<file path="config.mk">
export PLATFORM = ihp-sg13g2
export DESIGN_NAME = pot_spi_arbiter
export DESIGN_NICKNAME = d
export VERILOG_FILES = /design/src/rtl/pot_spi_arbiter.sv
export SDC_FILE = /design/constraint.sdc
export NUM_CORES = 1
export LEC_CHECK = 0
export BUFFER_PORTS_ARGS = -buffer_cell sg13g2_buf_2
export CORE_ASPECT_RATIO = 1.25
export CORE_UTILIZATION = 52
export CTS_CLUSTER_DIAMETER = 30
export DETAILED_ROUTE_END_ITERATION = 16
export GPL_TIMING_DRIVEN = 0
export HOLD_SLACK_MARGIN = 0.05
export PLACE_DENSITY_LB_ADDON = 0.12
export SLEW_MARGIN = 20
export SYNTH_ARGS = -nofsm -noshare
export SYNTH_HDL_FRONTEND = slang
export SYNTH_SLANG_ARGS = --single-unit
</file>
<file path="constraint.sdc">
create_clock -name clk_100 -period 1.3 [get_ports clk_100]
set_input_delay 0.13 -clock clk_100 [delete_from_list [all_inputs] [get_ports clk_100]]
set_output_delay 0.13 -clock clk_100 [all_outputs]
set_load 0.05 [all_outputs]
</file>
<file path="src/rtl/pot_spi_arbiter.sv">
// Round-robin arbiter/sequencer sharing one potentiometer SPI master among N_REQ sync-line owners.
// Latency: grant visible one cycle after req_valid is sampled in IDLE; release one cycle after m_done.
// Backpressure: m_valid/m_data held steady until m_ready; requesters hold req_valid until req_ready.
module pot_spi_arbiter #(
    parameter int N_REQ   = 4,
    parameter int DW      = 16,
    parameter int GAP_CYC = 8,
    parameter int TIMEOUT = 4096
) (
    input  logic                clk_100,
    input  logic                n_rst,
    input  logic [N_REQ-1:0]    req_valid,
    input  logic [N_REQ*DW-1:0] req_data,
    output logic [N_REQ-1:0]    req_ready,
    output logic [N_REQ-1:0]    req_done,
    output logic [N_REQ-1:0]    req_err,
    output logic                m_valid,
    output logic [DW-1:0]       m_data,
    input  logic                m_ready,
    input  logic                m_done,
    output logic [N_REQ-1:0]    sync_n,
    output logic                busy
);

    localparam int IW = (N_REQ > 1) ? $clog2(N_REQ) : 1;
    localparam int TW = $clog2(TIMEOUT) + 1;
    localparam int GW = (GAP_CYC > 0) ? $clog2(GAP_CYC + 1) : 1;

    localparam logic [IW-1:0] LAST_INIT = IW'(N_REQ - 1);
    localparam logic [TW-1:0] TO_LAST   = TW'(TIMEOUT - 1);
    localparam logic [GW-1:0] GAP_LAST  = GW'((GAP_CYC > 0) ? GAP_CYC - 1 : 0);

    typedef enum logic [1:0] {
        IDLE  = 2'd0,
        ISSUE = 2'd1,
        WAIT  = 2'd2,
        GAP   = 2'd3
    } state_t;

    state_t           state;
    logic [IW-1:0]    last_grant;
    logic [TW-1:0]    to_cnt;
    logic [GW-1:0]    gap_cnt;

    logic             gnt_any;
    logic [IW-1:0]    gnt_idx;
    logic [IW-1:0]    cand_idx;
    logic [N_REQ-1:0] gnt_oh;
    logic [N_REQ-1:0] cur_oh;
    logic [DW-1:0]    gnt_dat;

    // Round-robin pick: scan last_grant+1 .. last_grant+N_REQ, lowest distance wins
    // (loop runs backwards so the nearest candidate is the final assignment).
    always_comb begin
        gnt_any  = 1'b0;
        gnt_idx  = '0;
        cand_idx = '0;
        for (int k = N_REQ; k >= 1; k--) begin
            cand_idx = IW'((int'(last_grant) + k) % N_REQ);
            if (req_valid[cand_idx]) begin
                gnt_any = 1'b1;
                gnt_idx = cand_idx;
            end
        end
    end

    // One-hot of the candidate, one-hot of the current owner, and the candidate's word.
    always_comb begin
        gnt_oh              = '0;
        gnt_oh[gnt_idx]     = 1'b1;
        cur_oh              = '0;
        cur_oh[last_grant]  = 1'b1;
        gnt_dat             = req_data[gnt_idx*DW +: DW];
    end

    // Sequencer: grant, offer word, hold chip select through the frame, then enforce the gap.
    always_ff @(posedge clk_100 or negedge n_rst) begin
        if (!n_rst) begin
            state      <= IDLE;
            last_grant <= LAST_INIT;
            to_cnt     <= '0;
            gap_cnt    <= '0;
            req_ready  <= '0;
            req_done   <= '0;
            req_err    <= '0;
            m_valid    <= 1'b0;
            m_data     <= '0;
            sync_n     <= '1;
            busy       <= 1'b0;
        end else begin
            // Status strobes are single-cycle unless re-armed below.
            req_ready <= '0;
            req_done  <= '0;
            req_err   <= '0;
            case (state)
                IDLE: begin
                    if (gnt_any) begin
                        last_grant <= gnt_idx;
                        m_data     <= gnt_dat;
                        m_valid    <= 1'b1;
                        sync_n     <= ~gnt_oh;
                        req_ready  <= gnt_oh;
                        busy       <= 1'b1;
                        state      <= ISSUE;
                    end
                end
                ISSUE: begin
                    // m_valid is always high here, so m_ready alone completes the handshake.
                    if (m_ready) begin
                        m_valid <= 1'b0;
                        to_cnt  <= '0;
                        state   <= WAIT;
                    end
                end
                WAIT: begin
                    // A completion in the same cycle as the deadline counts as success.
                    if (m_done || (to_cnt == TO_LAST)) begin
                        if (m_done) begin
                            req_done <= cur_oh;
                        end else begin
                            req_err <= cur_oh;
                        end
                        sync_n  <= '1;
                        gap_cnt <= '0;
                        if (GAP_CYC == 0) begin
                            busy  <= 1'b0;
                            state <= IDLE;
                        end else begin
                            state <= GAP;
                        end
                    end else begin
                        to_cnt <= to_cnt + 1'b1;
                    end
                end
                GAP: begin
                    // Stray m_done from an aborted frame lands here or in IDLE and is ignored.
                    if (gap_cnt == GAP_LAST) begin
                        busy  <= 1'b0;
                        state <= IDLE;
                    end else begin
                        gap_cnt <= gap_cnt + 1'b1;
                    end
                end
                default: begin
                    state <= IDLE;
                end
            endcase
        end
    end

endmodule

</file>
<file path="ihp-sg13g2_excerpts/config.mk">
# Some lines of ihp-sg13g2/config.mk
# A value set with ?= is a default, which the design's own settings replace.
export DONT_USE_CELLS += \
sg13g2_lgcp_1 \
sg13g2_sighold \
sg13g2_slgcp_1 \
sg13g2_dfrbp_2
export IO_PLACER_V ?= Metal2
export IO_PLACER_H ?= Metal3
export MIN_ROUTING_LAYER    ?= Metal2
export MAX_ROUTING_LAYER    ?= Metal5
</file>
<file path="ihp-sg13g2_excerpts/tech.lef">
# Some lines of ihp-sg13g2/lef/sg13g2_tech.lef
LAYER Metal1
  TYPE ROUTING ;
  DIRECTION HORIZONTAL ;
  PITCH 0.42 ;
  WIDTH 0.16 ;
END Metal1
LAYER Metal2
  TYPE ROUTING ;
  DIRECTION VERTICAL ;
  PITCH 0.48 ;
  WIDTH 0.20 ;
END Metal2
LAYER Metal3
  TYPE ROUTING ;
  DIRECTION HORIZONTAL ;
  PITCH 0.42 ;
  WIDTH 0.20 ;
END Metal3
LAYER Metal4
  TYPE ROUTING ;
  DIRECTION VERTICAL ;
  PITCH 0.48 ;
  WIDTH 0.20 ;
END Metal4
LAYER Metal5
  TYPE ROUTING ;
  DIRECTION HORIZONTAL ;
  PITCH 0.42 ;
  WIDTH 0.20 ;
END Metal5
# Some lines of ihp-sg13g2/lef/sg13g2_stdcell.lef
SITE CoreSite
  CLASS CORE ;
  SIZE 0.48 BY 3.78 ;
END CoreSite
</file>
<file path="ihp-sg13g2_excerpts/setRC.tcl">
# Some lines of ihp-sg13g2/setRC.tcl
# Resistance in kohm and capacitance in pF, per um of wire. Final timing uses extracted values instead.
set_layer_rc -layer Metal2 -resistance 2.53519E-03 -capacitance 1.69121E-04
set_layer_rc -layer Metal3 -resistance 1.54329E-03 -capacitance 1.82832E-04
set_layer_rc -layer Metal4 -resistance 6.31424E-04 -capacitance 1.66454E-04
set_layer_rc -layer Metal5 -resistance 6.84051E-04 -capacitance 8.57431E-05
set_wire_rc -signal -resistance 2.07259E-03 -capacitance 1.73072E-04
set_wire_rc -clock -resistance 2.48603E-03 -capacitance 1.44812E-04
</file>
<file path="ihp-sg13g2_excerpts/cells.lib">
/* An excerpt, not the whole library; the values are those that the flow read. It holds, for a
   selection of cell families, the type with the most total area after synthesis of run 1. Some
   cells of the worst setup path after synthesis of run 1 are included. Delay tables are given for
   some arcs of that path. Of an arc's conditions, only those that set its delay on the path are
   kept. Further tables are examples, with their first few index points only. Other cells,
   attributes and tables are omitted. */
/* ihp-sg13g2/lib/sg13g2_stdcell_typ_1p20V_25C.lib */
library (sg13g2_stdcell_typ_1p20V_25C) {
  delay_model : table_lookup;
  capacitive_load_unit (1,pf);
  leakage_power_unit : "1pW";
  time_unit : "1ns";
  voltage_unit : "1V";
  nom_temperature : 25;
  nom_voltage : 1.2;
  operating_conditions (sg13g2_stdcell_typ_1p20V_25C) {
    process : 1;
    temperature : 25;
    voltage : 1.2;
  }
  lu_table_template (TIMING_DELAY_7x7ds1) {
    variable_1 : input_net_transition;
    variable_2 : total_output_net_capacitance;
  }
  power_lut_template (passive_POWER_7x1ds1) {
    variable_1 : input_transition_time;
  }
  cell (sg13g2_a21oi_2) {
    area : 14.5152;
    pin (Y) {
      direction : "output";
      function : "!((A1*A2)+B1)";
      max_capacitance : 0.6;
      timing () {
        related_pin : "A2";
        timing_sense : negative_unate;
        timing_type : combinational;
        cell_rise (TIMING_DELAY_7x7ds1) {
          index_1 ("0.0186, 0.0966, 0.174, 0.3294, 0.6408, 1.263, 2.5074");
          index_2 ("0.001, 0.0468, 0.078, 0.1296, 0.216, 0.36, 0.6");
          values ( \
            "0.0509954, 0.185723, 0.276053, 0.425305, 0.674506, 1.09062, 1.78287", \
            "0.0785486, 0.218856, 0.309313, 0.458601, 0.708429, 1.12431, 1.81796", \
            "0.0945351, 0.246691, 0.338073, 0.487466, 0.737381, 1.15398, 1.84574", \
            "0.115043, 0.29586, 0.39299, 0.545452, 0.796008, 1.21197, 1.90491", \
            "0.139365, 0.374467, 0.487033, 0.653668, 0.913164, 1.33236, 2.02566", \
            "0.166534, 0.485578, 0.62723, 0.82579, 1.11708, 1.55978, 2.26214", \
            "0.203125, 0.633946, 0.824522, 1.08217, 1.43557, 1.9471, 2.70491" \
          );
        }
      }
    }
    pin (A1) {
      direction : "input";
      capacitance : 0.00581304;
    }
    pin (A2) {
      direction : "input";
      capacitance : 0.00608028;
    }
    pin (B1) {
      direction : "input";
      capacitance : 0.00564011;
    }
  }
  cell (sg13g2_a221oi_1) {
    area : 14.5152;
    cell_leakage_power : 157.856;
    pin (Y) {
      direction : "output";
      function : "!((A1*A2)+(B1*B2)+C1)";
      max_capacitance : 0.3;
    }
    pin (A1) {
      direction : "input";
      capacitance : 0.00296655;
    }
    pin (A2) {
      direction : "input";
      capacitance : 0.00300247;
    }
    pin (B1) {
      direction : "input";
      capacitance : 0.00292453;
    }
    pin (B2) {
      direction : "input";
      capacitance : 0.00302059;
    }
    pin (C1) {
      direction : "input";
      capacitance : 0.0028559;
    }
  }
  cell (sg13g2_dfrbpq_1) {
    area : 48.9888;
    cell_leakage_power : 510.516;
    pin (Q) {
      direction : "output";
      function : "IQ";
      max_capacitance : 0.3;
    }
    pin (CLK) {
      direction : "input";
      capacitance : 0.00276968;
      internal_power () {
        rise_power (passive_POWER_7x1ds1) {
          index_1 ("0.0186, 0.0966, 0.174");
          values ( \
            "0.0110468, 0.0106605, 0.0106869" \
          );
        }
      }
    }
    pin (D) {
      direction : "input";
      capacitance : 0.00141962;
    }
    pin (RESET_B) {
      direction : "input";
      capacitance : 0.00508666;
    }
    ff (IQ,IQN) {
      clear : "RESET_B'";
      clocked_on : "CLK";
      next_state : "D";
    }
  }
  cell (sg13g2_nand3_1) {
    area : 9.072;
    pin (Y) {
      direction : "output";
      function : "!(A*B*C)";
      max_capacitance : 0.3;
      timing () {
        related_pin : "B";
        timing_sense : negative_unate;
        timing_type : combinational;
        cell_fall (TIMING_DELAY_7x7ds1) {
          index_1 ("0.0186, 0.0966, 0.174, 0.3294, 0.6408, 1.263, 2.5074");
          index_2 ("0.001, 0.0234, 0.039, 0.0648, 0.108, 0.18, 0.3");
          values ( \
            "0.0533148, 0.188643, 0.281644, 0.435409, 0.692412, 1.12095, 1.83511", \
            "0.0793009, 0.223065, 0.316535, 0.470481, 0.727995, 1.15692, 1.87092", \
            "0.0964369, 0.254611, 0.349713, 0.504202, 0.761771, 1.19054, 1.9057", \
            "0.119542, 0.308527, 0.411013, 0.569884, 0.82877, 1.25777, 1.97299", \
            "0.151558, 0.395689, 0.514605, 0.689952, 0.960926, 1.39386, 2.10871", \
            "0.19783, 0.52577, 0.675432, 0.886294, 1.19177, 1.65365, 2.38264", \
            "0.268195, 0.709684, 0.911292, 1.18024, 1.55747, 2.09096, 2.88425" \
          );
        }
      }
    }
    pin (A) {
      direction : "input";
      capacitance : 0.00287977;
    }
    pin (B) {
      direction : "input";
      capacitance : 0.00300949;
    }
    pin (C) {
      direction : "input";
      capacitance : 0.00297917;
    }
  }
  cell (sg13g2_nor2_1) {
    area : 7.2576;
    cell_leakage_power : 82.9235;
    pin (Y) {
      direction : "output";
      function : "!(A+B)";
      max_capacitance : 0.3;
    }
    pin (A) {
      direction : "input";
      capacitance : 0.00304068;
    }
    pin (B) {
      direction : "input";
      capacitance : 0.00291906;
    }
  }
  cell (sg13g2_o21ai_1) {
    area : 9.072;
    cell_leakage_power : 126.64;
    pin (Y) {
      direction : "output";
      function : "!((A1+A2)*B1)";
      max_capacitance : 0.3;
      timing () {
        related_pin : "B1";
        timing_sense : negative_unate;
        timing_type : combinational;
        when : "(!A1 * A2)";
        cell_rise (TIMING_DELAY_7x7ds1) {
          index_1 ("0.0186, 0.0966, 0.174, 0.3294, 0.6408, 1.263, 2.5074");
          index_2 ("0.001, 0.0234, 0.039, 0.0648, 0.108, 0.18, 0.3");
          values ( \
            "0.0262113, 0.103863, 0.156151, 0.242507, 0.386914, 0.627693, 1.0289", \
            "0.049992, 0.147256, 0.200681, 0.287231, 0.43188, 0.672791, 1.0747", \
            "0.0625123, 0.18345, 0.241251, 0.329751, 0.474512, 0.715363, 1.11694", \
            "0.0802571, 0.241576, 0.311932, 0.411152, 0.56194, 0.803997, 1.20556", \
            "0.103777, 0.328262, 0.421662, 0.547293, 0.722422, 0.979961, 1.38616", \
            "0.13537, 0.446501, 0.576663, 0.744918, 0.972709, 1.28196, 1.72688", \
            "0.176977, 0.604649, 0.788552, 1.02673, 1.33513, 1.7471, 2.29607" \
          );
        }
      }
    }
    pin (A1) {
      direction : "input";
      capacitance : 0.00337155;
    }
    pin (A2) {
      direction : "input";
      capacitance : 0.0033406;
    }
    pin (B1) {
      direction : "input";
      capacitance : 0.00320963;
    }
  }
}
</file>
**The excerpt's cells in the synthesized netlist of run 1**

Instances and area:

| cell type | number | area (um2) |
|---|---|---|
| dfrbpq_1 | 55 | 2694.4 |
| o21ai_1 | 43 | 390.1 |
| a221oi_1 | 20 | 290.3 |
| nor2_1 | 37 | 268.5 |
| nand3_1 | 9 | 81.6 |
| a21oi_2 | 1 | 14.5 |
| types not in the excerpt (25) | 177 | 1698.3 |
| total | 342 | 5437.8 |

**Worst setup path after synthesis of run 1, arc by arc**

OpenSTA, ideal clock, no wires.

- Path type: reg-to-reg
- Launch clock arrival: 0.0000 ns

Arc by arc:

| cell type | pins | edge in and out | input transition (ns) | fanout | load (pF) | arc delay (ns) | output arrival (ns) |
|---|---|---|---|---|---|---|---|
| dfrbpq_1 | CLK -> Q | rise -> rise | 0.0000 | 8 | 0.0242 | 0.2147 | 0.2147 |
| nand3_1 | B -> Y | rise -> fall | 0.1064 | 5 | 0.0198 | 0.2039 | 0.4186 |
| or4_1 | C -> X | fall -> fall | 0.1866 | 3 | 0.0113 | 0.2568 | 0.6754 |
| a21oi_2 | A2 -> Y | fall -> rise | 0.0701 | 4 | 0.0173 | 0.1185 | 0.7938 |
| buf_8 | A -> X | rise -> rise | 0.0999 | 10 | 0.0343 | 0.1080 | 0.9018 |
| o21ai_1 | A1 -> Y | rise -> fall | 0.0339 | 1 | 0.0031 | 0.0608 | 0.9626 |
| o21ai_1 | B1 -> Y | fall -> rise | 0.0446 | 1 | 0.0014 | 0.0357 | 0.9982 |

- Data arrival time: 0.9982 ns
- Required time: 1.1727 ns
- Slack: 0.1745 ns

==> results of run 1 <==
## per-layer routing
layer | up-vias | wire, um | track usage, %
Metal5 | - | 0 | 0
Metal4 | 0 | 591 | 0.1261
Metal3 | 104 | 5676 | 14.26
Metal2 | 1500 | 7788 | 27.46
Metal1 | 1609 | - | -
## layout make-up
type	instances	share of cell area, %
plain buffers	20	4.347
clock buffers	9	1.739
clock inverters	1	0.07245
inverters	25	1.811
multi-input cells	239	32.12
flip-flops and latches	55	35.96
repair buffers	171	23.96
## power by group through the flow
stage / clock [mW] / combinational, mW / sequential, mW
4_1_cts: 0.632 / 3.01 / 3.12
3_3_place_gp: 0 / 2.39 / 3.15
5_1_grt: 0.697 / 3.50 / 3.17
6_report: 0.617 / 3.27 / 3.13
3_5_place_dp: 0 / 2.55 / 3.14
2_1_floorplan: 0 / 1.28 / 3.59
## worst paths after layout
kind / to / slack (ps) / cells past startpoint
hold / removal: m_data[7]$_DFFE_PN0P_ / 70 / 3
setup reg to reg: sync_n[2]$_DFFE_PN1P_ / -10 / 6
min in group asynchronous: to_cnt[6]$_DFFE_PN0P_ / 350 / 3
max in group asynchronous: req_done[3]$_DFF_PN0_ / 390 / 5
hold reg to reg: to_cnt[12]$_DFFE_PN0P_ / 280 / 2
setup / recovery: sync_n[2]$_DFFE_PN1P_ / -10 / 6
## tightest hold or removal path: cells and delay by family
family                 cells  cell delay [ps]
buffers and inverters      1               60
AOI/OAI and AO/OA          1               60
and+or+nand+nor            1               30
## layout by cell type, fill, tap and decap left out, types with 3 or more instances in the layout
cell           count
buf_2            119
dfrbpq_1          51
o21ai_1           43
buf_1             42
nor2_1            35
nand2_1           30
inv_1             26
a221oi_1          20
nand4_1           19
buf_8             16
a21oi_1           14
buf_4             14
a21oi_2           10
a21o_1             9
nand3_1            9
and2_1             8
nand2b_1           5
and3_1             5
buf_16             5
nor2b_1            4
nand2_2            4
dlygate4sd3_1      4
dfrbpq_2           4
or2_1              3
nor2_2             3
nor3_2             3
## cell families after synthesis
family | Yosys count | share of synthesized area [%]
muxes | 2 | 0.6673
and+or+nand+nor | 141 | 23.12
DFF | 55 | 49.55
AOI/OAI and AO/OA | 96 | 18.72
buffers and inverters | 48 | 7.941
## what timing repair did
item / in CTS / in global routing
resized for setup: 54 / 27
pin swaps: 24 / 25
hold buffers: 1 / 3
setup buffers: 13 / 19
setup endpoints to repair: 43 / 37
hold endpoints to repair: 1 / 3
## flip-flops by register name, indices dropped and copies added (netlist names), 4 cells and up
register and count:
req_err 4, m_data 16, to_cnt 13, req_ready 4, gap_cnt 4, req_done 4, sync_n 4
## Yosys cell counts (all sizes together)
cell / n
dfrbpq: 55
o21ai: 43
nor2: 38
nand2: 34
inv: 25
a21oi: 24
buf: 23
a221oi: 20
nand4: 19
a21o: 9
nand3: 9
and2: 8
nand2b: 7
and3: 5
nor2b: 5
nor3: 5
nor4: 4
or2: 3
mux2: 2
nand3b: 2
or3: 1
or4: 1
## through the flow
step	instances	hold WS, ps	power [mW]
after floorplan	342	227.0	4.869
after global placement	447	262.0	5.532
after detailed placement	478	264.2	5.689
after CTS	502	53.32	6.755
after global routing	520	50.89	7.369
final	520	70.56	7.016
==> summary.md, run 1 <==
| Metric | Value |
|---|---|
| Pint | `4.692 mW` |
| Pins over their fanout limit | `0` |
| Hold Fails Final Rpt | `0` |
| Largest stage delay, worst path | `250 ps` |
| Max cap viols | `0` |
| Fmax | `762.0 MHz` |
| H-Tree Depth | `3` |
| Die height | `149.3 um` |
| Logic pwr share | `46.6%` |
| Clock Tree Buf Depth | `2` |
| Clk pin slew, worst setup/hold paths | `50 ps` |
| Share of layout cells above drive strength 1 | `between 30% and 40%` |
| Post-route minimum period | `1312 ps` |
| Setup ws final | `-12.28 ps` |
| Initial antenna violation count | `0` |
| Util after Layout | `75.15%` |
| Seq/Total Area, Yosys | `between 40% and 50%` |
| RD Place Congestion | `0.5743` |
| Vias in the first global route | `3140` |
| Hold Startpoint | `req_data[55]` |
| IO Port Bufs | `105` |
| Die Wd | `about 130 um` |
| Post-DP HPWL | `10.36 mm` |
| Setup crit start kind | `register` |
| WL final | `14.06 mm` |
| Storage cell area | `2702 um2` |
| Clk sinks | `55` |
| Post-place setup slack | `-533.1 ps` |
| CTS buffer count | `9` |
| # fillers | `around 430` |
| Final ANT Viol Nets | `0` |
| Yosys top cell area share | `49.55%` |
| Bufs and invs on worst path | `1` |
| Pleak | `roughly 210 nW` |
| First-pass GRT wire length | `20.78 mm` |
| Slew margin rel. | `about 90%` |
| Net Sw Frac | `33.12%` |
| Initial Util | `54.39%` |
| Worst setup path start | `to_cnt[8]$_DFFE_PN0P_` |
| RSZ-0062 raised after global routing | `yes` |
| CP required | `approximately 1400 ps` |
| CP cell instances | `nand4_1 > buf_1 > nor4_2 > o21ai_1 > and2_1 > a21o_1` |
| Highest-delay cell along the critical path | `dfrbpq_1` |
| DRC errors left | `0` |
| Worst EP arrival | `roughly 1400 ps` |
| Via count | `between 3000 and 4000` |
| Iteration-0 DRC Markers | `about 300` |
| IO Count | `106` |
| Critical path class | `reg -> reg` |
| Grt total ovfl | `0` |
| Synthesized Nets | `~410` |
| Synthesized flop and latch total | `55` |
| Root Driver | `buf_4` |
| Worst setup EP type | `register` |
| Crit-path leading delay family | `simple AND/OR/NAND/NOR gates` |
| Part of the power in registers | `44.6%` |
| Post-synthesis cell count | `342` |
| Clk pwr share | `8.8%` |
| Clock latency on the worst-skew pair | `240 ps` |
| Num tapcells | `0` |
| Syn avg cell area | `15.90 um2` |
| Die area | `18890 um2` |
| Nets | `593` |
| Yosys warns | `1` |
| Final Setup Violations | `4` |
| VDD IR max | `roughly 0.011 V` |
| Switch Pwr | `2.324 mW` |
| Setup TNS | `-39.08 ps` |
| DRT Pass-1 Iters | `4` |
| Vias/cell | `approximately 6` |
| Core Box Area | `9997 um2` |
| Post-synth top area cell | `dfrbpq_1` |
| Tcrit/Tclk final | `100.9%` |
| PD cells | `around 930 nW/um2` |
| Worst-Margin Slew | `260.1 ps` |
| Design Area, Final | `7513 um2` |
| Area of the multi-input gates | `2413 um2` |
| Post-Syn Area | `5438 um2` |
| Final Skew | `7.565 ps` |
| Routed len/inst | `27.03 um` |
| Area delta synth->final | `38.17%` |
| Row count | `29` |
| Status | `finished with violations` |
| Netlist cell types | `31` |
| Cell types occupying the most area after synthesis | `dfrbpq_1 (50%), o21ai_1 (7.2%), a221oi_1 (5.3%)` |
| Total Routing Usage GR | `10.05%` |
| FF-to-FF Start | `to_cnt[8]$_DFFE_PN0P_` |
| Max-slew violation total from the final report | `0` |
| Worst hold path type | `in -> reg` |
| Largest fanout on the critical path | `6` |
| Placed instance area | `6615 um2` |
| # diodes | `0` |
| Largest net degree at the start of global routing | `9` |
| Failing checks | `negative setup slack` |
| CTS tree | `done` |
No activity file was read; power rests on OpenSTA's default activity.
==> run 2: changes to the inputs <==
- CORE_UTILIZATION: 52 -> 30
- RECOVER_POWER: default -> 100
==> run 2 against run 1 <==
Effect of this change:
- the run now ends clean
- sequential power about the same
- global-route usage fell by 3.1 points
- final cell count down 0.96%
- sequential share of layout area about the same
- first-iteration DRC count down 38%
==> summary.md, run 2 (synthesized netlist as in run 1, its figures left out) <==
| Metric | Value |
|---|---|
| R2r setup slk | `10 ps` |
| Largest stage delay, worst path | `210 ps` |
| Highest-delay cell along the critical path | `a221oi_1` |
| Largest regs | `m_data: 16 flops, to_cnt: 13 flops` |
| Clk sinks | `55` |
| Fmax | `776.8 MHz` |
| # diodes | `0` |
| Max cap viols | `0` |
| Worst setup EP type | `register` |
| Post-Layout Cell Count | `between 500 and 600` |
| # fillers | `between 1000 and 1500` |
| Crit-path leading delay family | `compound AO/OA/AOI/OAI gates` |
| Area delta synth->final | `38.00%` |
| Root Driver | `buf_8` |
| Slew margin rel. | `90.01%` |
| IO Port Bufs | `105` |
| Placed insts | `477` |
| Bufs and invs on worst path | `5` |
| Pleak | `between 600 and 700 nW` |
| Metal4 usage | `0%` |
| Die Wd | `155.4 um` |
| Clock latency on the worst-skew pair | `170 ps` |
| Largest net degree at the start of global routing | `9` |
| Worst EP arrival | `1330 ps` |
| Die height | `between 150 and 200 um` |
| FF-to-FF Start | `last_grant[1]$_DFFE_PN1P_` |
| Final Setup Violations | `0` |
| Tot Pwr | `about 7.3 mW` |
| Final Skew | `3.047 ps` |
| CP required | `1340 ps` |
| Most frequent cells in the layout | `buf_1 (79), buf_2 (79), dfrbpq_1 (52), o21ai_1 (43), nor2_1 (35)` |
| IO Count | `106` |
| Row count | `39` |
| Routed len/inst | `28.15 um` |
| DRC errors left | `0` |
| PD cells | `roughly 970 nW/um2` |
| Hold Startpoint | `req_data[63]` |
| Post-DP HPWL | `11.41 mm` |
| RD Place Congestion | `0.5742` |
| Nets | `588` |
| Critical path class | `reg -> reg` |
| Post-route minimum period | `1287 ps` |
| RSZ-0062 raised after global routing | `yes` |
| Hold Fails Final Rpt | `0` |
| Initial Util | `slightly above 30%` |
| Pins over their fanout limit | `0` |
| Iteration-0 DRC Markers | `185` |
| Setup crit start kind | `register` |
| H-Tree Depth | `3` |
| Die area | `28830 um2` |
| Total Routing Usage GR | `~7%` |
| Hold depth | `3` |
| Max-slew violation total from the final report | `0` |
| Critical path depth | `9` |
| Clk pin slew, worst setup/hold paths | `30 ps` |
| Largest fanout on the critical path | `5` |
| GRT Metal2 Usage | `17.00%` |
| WL final | `roughly 14 mm` |
| First-pass GRT wire length | `22.05 mm` |
| Clock Tree Buf Depth | `2` |
| Reg with most FFs | `m_data` |
| Num tapcells | `0` |
| Status | `complete, no violations` |
| CP dominant cell by count | `buf_8` |
| CP cell instances | `buf_8 > buf_16 > a21o_2 > buf_8 > and3_1 > buf_8 > buf_8 > a221oi_1 > a221oi_1` |
| Vias/cell | `5.833` |
| Endpoint, Worst Hold | `m_data[15]$_DFFE_PN0P_` |
| FF-to-FF End | `m_data[0]$_DFFE_PN0P_` |
| DRT Pass-1 Iters | `4` |
| Vias in the first global route | `between 3000 and 4000` |
| GRT busiest layer | `Metal2` |
| Number of flip-flops under the largest register name | `16` |
| Worst hold path type | `in -> reg` |
| Share of layout cells above drive strength 1 | `27.38%` |
| Tcrit/Tclk final | `99.03%` |
| Metal3 global-route usage | `11.43%` |
| Final ANT Viol Nets | `0` |
| Worst-Margin Slew | `~250 ps` |
| Via count | `between 3000 and 4000` |
| CTS buffer count | `9` |
| VDD IR max | `0.009758 V` |
| R2R cell count | `9` |
| CTS tree | `done` |
| Initial antenna violation count | `0` |
| Grt total ovfl | `0` |
| Core Box Area | `~18000 um2` |
-- run 2: cell types whose count changed in the layout (fill, tap and decap cells not counted), moves of 4 or more --
cell / previous run / this run
buf_2: 119 / 79
buf_1: 42 / 79
dlygate4sd3_1: 4 / 0
buf_8: 16 / 25
buf_4: 14 / 5
-- run 2: layout make-up --
cell class	instances	area [um2]	share of cell area, %
flip-flops and latches	55	2700	35.98
multi-input cells	239	2393	31.89
repair buffers	166	1691	22.53
plain buffers	20	366.5	4.884
clock buffers	9	212.3	2.829
inverters	25	136.1	1.813
clock inverters	1	5.443	0.07253
-- run 2: tightest hold or removal path: cells and delay by family --
family,cells,cell delay (ps)
compound gates,1,50
buf+inv,1,60
simple gates,1,30
-- run 2: per-stage QoR --
stage | instance area, um2 | TNS [ps] | util, % | setup slack (ps) | hold WS, ps
after CTS | 7359 | -134.4 | 41.60 | -24.18 | 112.7
after global routing | 7504 | -749.5 | 42.42 | -70.54 | 115.9
after global placement | 6390 | -611.3 | 36.12 | -56.47 | 266.1
after detailed placement | 6608 | -13600 | 37.35 | -610.0 | 267.0
after floorplan | 5438 | 0 | - | 174.5 | 227.0
final | 7504 | 0 | 42.42 | 12.64 | 129.8
-- run 2: per-layer routing --
| metal | wire length, um | share of wire [%] |
|---|---|---|
| Metal4 | 261 | 1.8 |
| Metal5 | 17 | 0.12 |
| Metal3 | 6533 | 45 |
| Metal2 | 7685 | 53 |
-- run 2: power by group --
part           switching, mW  internal, mW
combinational           1.76          1.48
clock                  0.408         0.512
sequential             0.180          2.94
-- run 2: what timing repair did --
item                                    CTS  global route
resized for setup                        63            21
endpoints found under the setup margin   44            39
setup buffers                            15            17
hold buffers                              0             0
pin swaps                                23            31
-- run 2: worst max path at each step --
stage                                    startpoint                     end  slack [ps]
after global routing      last_grant[0]$_DFFE_PN1P_  m_data[13]$_DFFE_PN0P_         -70
final                     last_grant[1]$_DFFE_PN1P_   m_data[0]$_DFFE_PN0P_          10
after global placement    last_grant[0]$_DFFE_PN1P_  m_data[14]$_DFFE_PN0P_         -60
after floorplan               to_cnt[0]$_DFFE_PN0P_   to_cnt[7]$_DFFE_PN0P_         170
after CTS                 last_grant[0]$_DFFE_PN1P_  m_data[12]$_DFFE_PN0P_         -20
after detailed placement  last_grant[0]$_DFFE_PN1P_  m_data[11]$_DFFE_PN0P_        -610
==> run 3: changes to the inputs <==
==> constraint.sdc (replaced) <==
create_clock -name clk_100 -period 1.3 [get_ports clk_100]
set_input_delay 0.065 -clock clk_100 [delete_from_list [all_inputs] [get_ports clk_100]]
set_output_delay 0.065 -clock clk_100 [all_outputs]
set_load 0.05 [all_outputs]
==> run 3 against run 2 <==
Effect of this change:
- clock skew is essentially flat
- hold slack worse by 64 ps
- design area increased by 1.1%
- critical endpoint unchanged
- highest routed layer unchanged
==> summary.md, run 3 (synthesized netlist as in run 1, its figures left out) <==
| Metric | Value |
|---|---|
| Status | `complete, no violations` |
| Root Driver | `buf_8` |
| Pleak | `about 670 nW` |
| Worst EP arrival | `1320 ps` |
| Final Setup Violations | `0` |
| Clock Tree Buf Depth | `2` |
| Tcrit/Tclk final | `a little over nine tenths` |
| Largest net degree at the start of global routing | `9` |
| Iteration-0 DRC Markers | `184` |
| Post-Layout Cell Count | `520` |
| Vias/cell | `5.808` |
| Worst-Margin Slew | `around 250 ps` |
| Clk pwr share | `12.6%` |
| Final Skew | `around 2.9 ps` |
| CTS tree | `done` |
| Area delta synth->final | `39.51%` |
| Clock latency on the worst-skew pair | `170 ps` |
| Initial antenna violation count | `0` |
| VDD IR max | `0.009802 V` |
| IO Port Bufs | `105` |
| Routed len/inst | `~28 um` |
| Slew margin rel. | `89.88%` |
| Part of the power in registers | `42.9%` |
| # fillers | `1136` |
| Pins over their fanout limit | `0` |
| Post-route minimum period | `1282 ps` |
| CTS buffer count | `9` |
| Largest regs | `m_data: 16 flops, to_cnt: 13 flops` |
| Max cap viols | `0` |
| Die Wd | `155.4 um` |
| RSZ-0062 raised after global routing | `yes` |
| Placed insts | `477` |
| Total Routing Usage GR | `6.965%` |
| DRT Pass-1 Iters | `4` |
| Switch Pwr | `2.347 mW` |
| First-pass GRT wire length | `roughly 22 mm` |
| WL final | `approximately 15 mm` |
| Post-place setup slack | `-610.0 ps` |
| Number of flip-flops under the largest register name | `16` |
| Share of layout cells above drive strength 1 | `a little over a quarter` |
| CP required | `between 1000 and 1500 ps` |
| Hold Fails Final Rpt | `0` |
| Clk sinks | `55` |
| Final ANT Viol Nets | `0` |
| Post-DP HPWL | `approximately 11 mm` |
| Hold Startpoint | `req_data[58]` |
| FF-to-FF Start | `last_grant[1]$_DFFE_PN1P_` |
| RD Place Congestion | `roughly 0.57` |
| Max-slew violation total from the final report | `0` |
| Clk pin slew, worst setup/hold paths | `30 ps` |
| Worst setup EP type | `register` |
| Storage cell area | `2700 um2` |
| Area of the multi-input gates | `2393 um2` |
| Vias in the first global route | `3205` |
| Grt total ovfl | `0` |
| Initial Util | `a little under a third` |
| Die height | `185.5 um` |
| Net Sw Frac | `32.19%` |
| Setup crit start kind | `register` |
| Nets | `593` |
| PD cells | `960.9 nW/um2` |
| Worst setup path start | `last_grant[1]$_DFFE_PN1P_` |
| Num tapcells | `0` |
| Via count | `3020` |
| Core Box Area | `17690 um2` |
| Largest fanout on the critical path | `5` |
| Worst hold path type | `in -> reg` |
| IO Count | `106` |
| Setup ws final | `17.88 ps` |
| Row count | `39` |
| Die area | `slightly below 30000 um2` |
| Fmax | `780.0 MHz` |
| Critical path class | `reg -> reg` |
| Reg with most FFs | `m_data` |
| DRC errors left | `0` |
| Most frequent cells in the layout | `buf_1 (79), buf_2 (79), dfrbpq_1 (52), o21ai_1 (43), nor2_1 (35)` |
| # diodes | `0` |
| Pint | `4.942 mW` |
| Logic pwr share | `44.5%` |
| H-Tree Depth | `3` |
==> run 3: layout make-up <==
| type | count | area share [%] |
|---|---|---|
| Buffer | 20 | 4.831 |
| Clock buffer | 9 | 2.798 |
| Sequential cell | 55 | 35.59 |
| Timing Repair Buffer | 171 | 23.37 |
| Multi-Input combinational cell | 239 | 31.55 |
| Clock inverter | 1 | 0.07175 |
| Inverter | 25 | 1.794 |
==> run 3: critical path: stages, from the launching register on <==
cell and delay, ps:
dfrbpq_1 180, buf_8 80, buf_16 70, a21o_2 140, buf_8 80, and3_1 100, buf_8 100, buf_8 80
a221oi_1 210, a221oi_1 110
==> run 3: final timing paths <==
check,to,cells past startpoint,slack (ps)
max,m_data[0]$_DFFE_PN0P_,9,20
min,m_data[10]$_DFFE_PN0P_,3,70
max reg2reg,m_data[0]$_DFFE_PN0P_,9,20
min reg2reg,to_cnt[12]$_DFFE_PN0P_,2,280
max in group asynchronous,req_done[0]$_DFF_PN0_,4,420
min in group asynchronous,req_ready[3]$_DFF_PN0_,2,260
==> run 3: power by group through the flow <==
stage	logic, mW	clock network (mW)	registers (mW)
finish	3.25	0.919	3.12
detailed placement	2.60	0	3.14
floorplan	1.28	0	3.59
global placement	2.45	0	3.16
global route	3.52	1.01	3.17
CTS	3.21	0.953	3.13
==> run 3: stage by stage <==
step | setup TNS [ps] | power [mW] | utilization (%) | cell area [um2] | hold slack, ps
floorplan | 0 | 4.869 | - | 5438 | 162.0
global placement | -611.3 | 5.601 | 36.12 | 6390 | 240.6
detailed placement | -13600 | 5.741 | 37.35 | 6608 | 245.8
CTS | -134.4 | 7.296 | 42.06 | 7441 | 50.21
global route | -749.2 | 7.703 | 42.88 | 7586 | 50.90
finish | 0 | 7.290 | 42.88 | 7586 | 65.79
==> run 3: routing by layer <==
| metal | vias to the layer above | wire length, um | global-route usage, % |
|---|---|---|---|
| Metal2 | 1360 | 7742 | 17.05 |
| Metal1 | 1608 | - | - |
| Metal3 | 50 | 6508 | 11.42 |
| Metal5 | - | 17 | 0 |
| Metal4 | 2 | 260 | 0 |
==> run 3: repair_timing <==
item / in CTS / in global routing
hold buffers: 5 / 0
pin swaps: 23 / 31
gates resized for setup: 63 / 21
endpoints found under the hold margin: 5 / 0
endpoints found under the setup margin: 44 / 39
setup buffers: 15 / 17
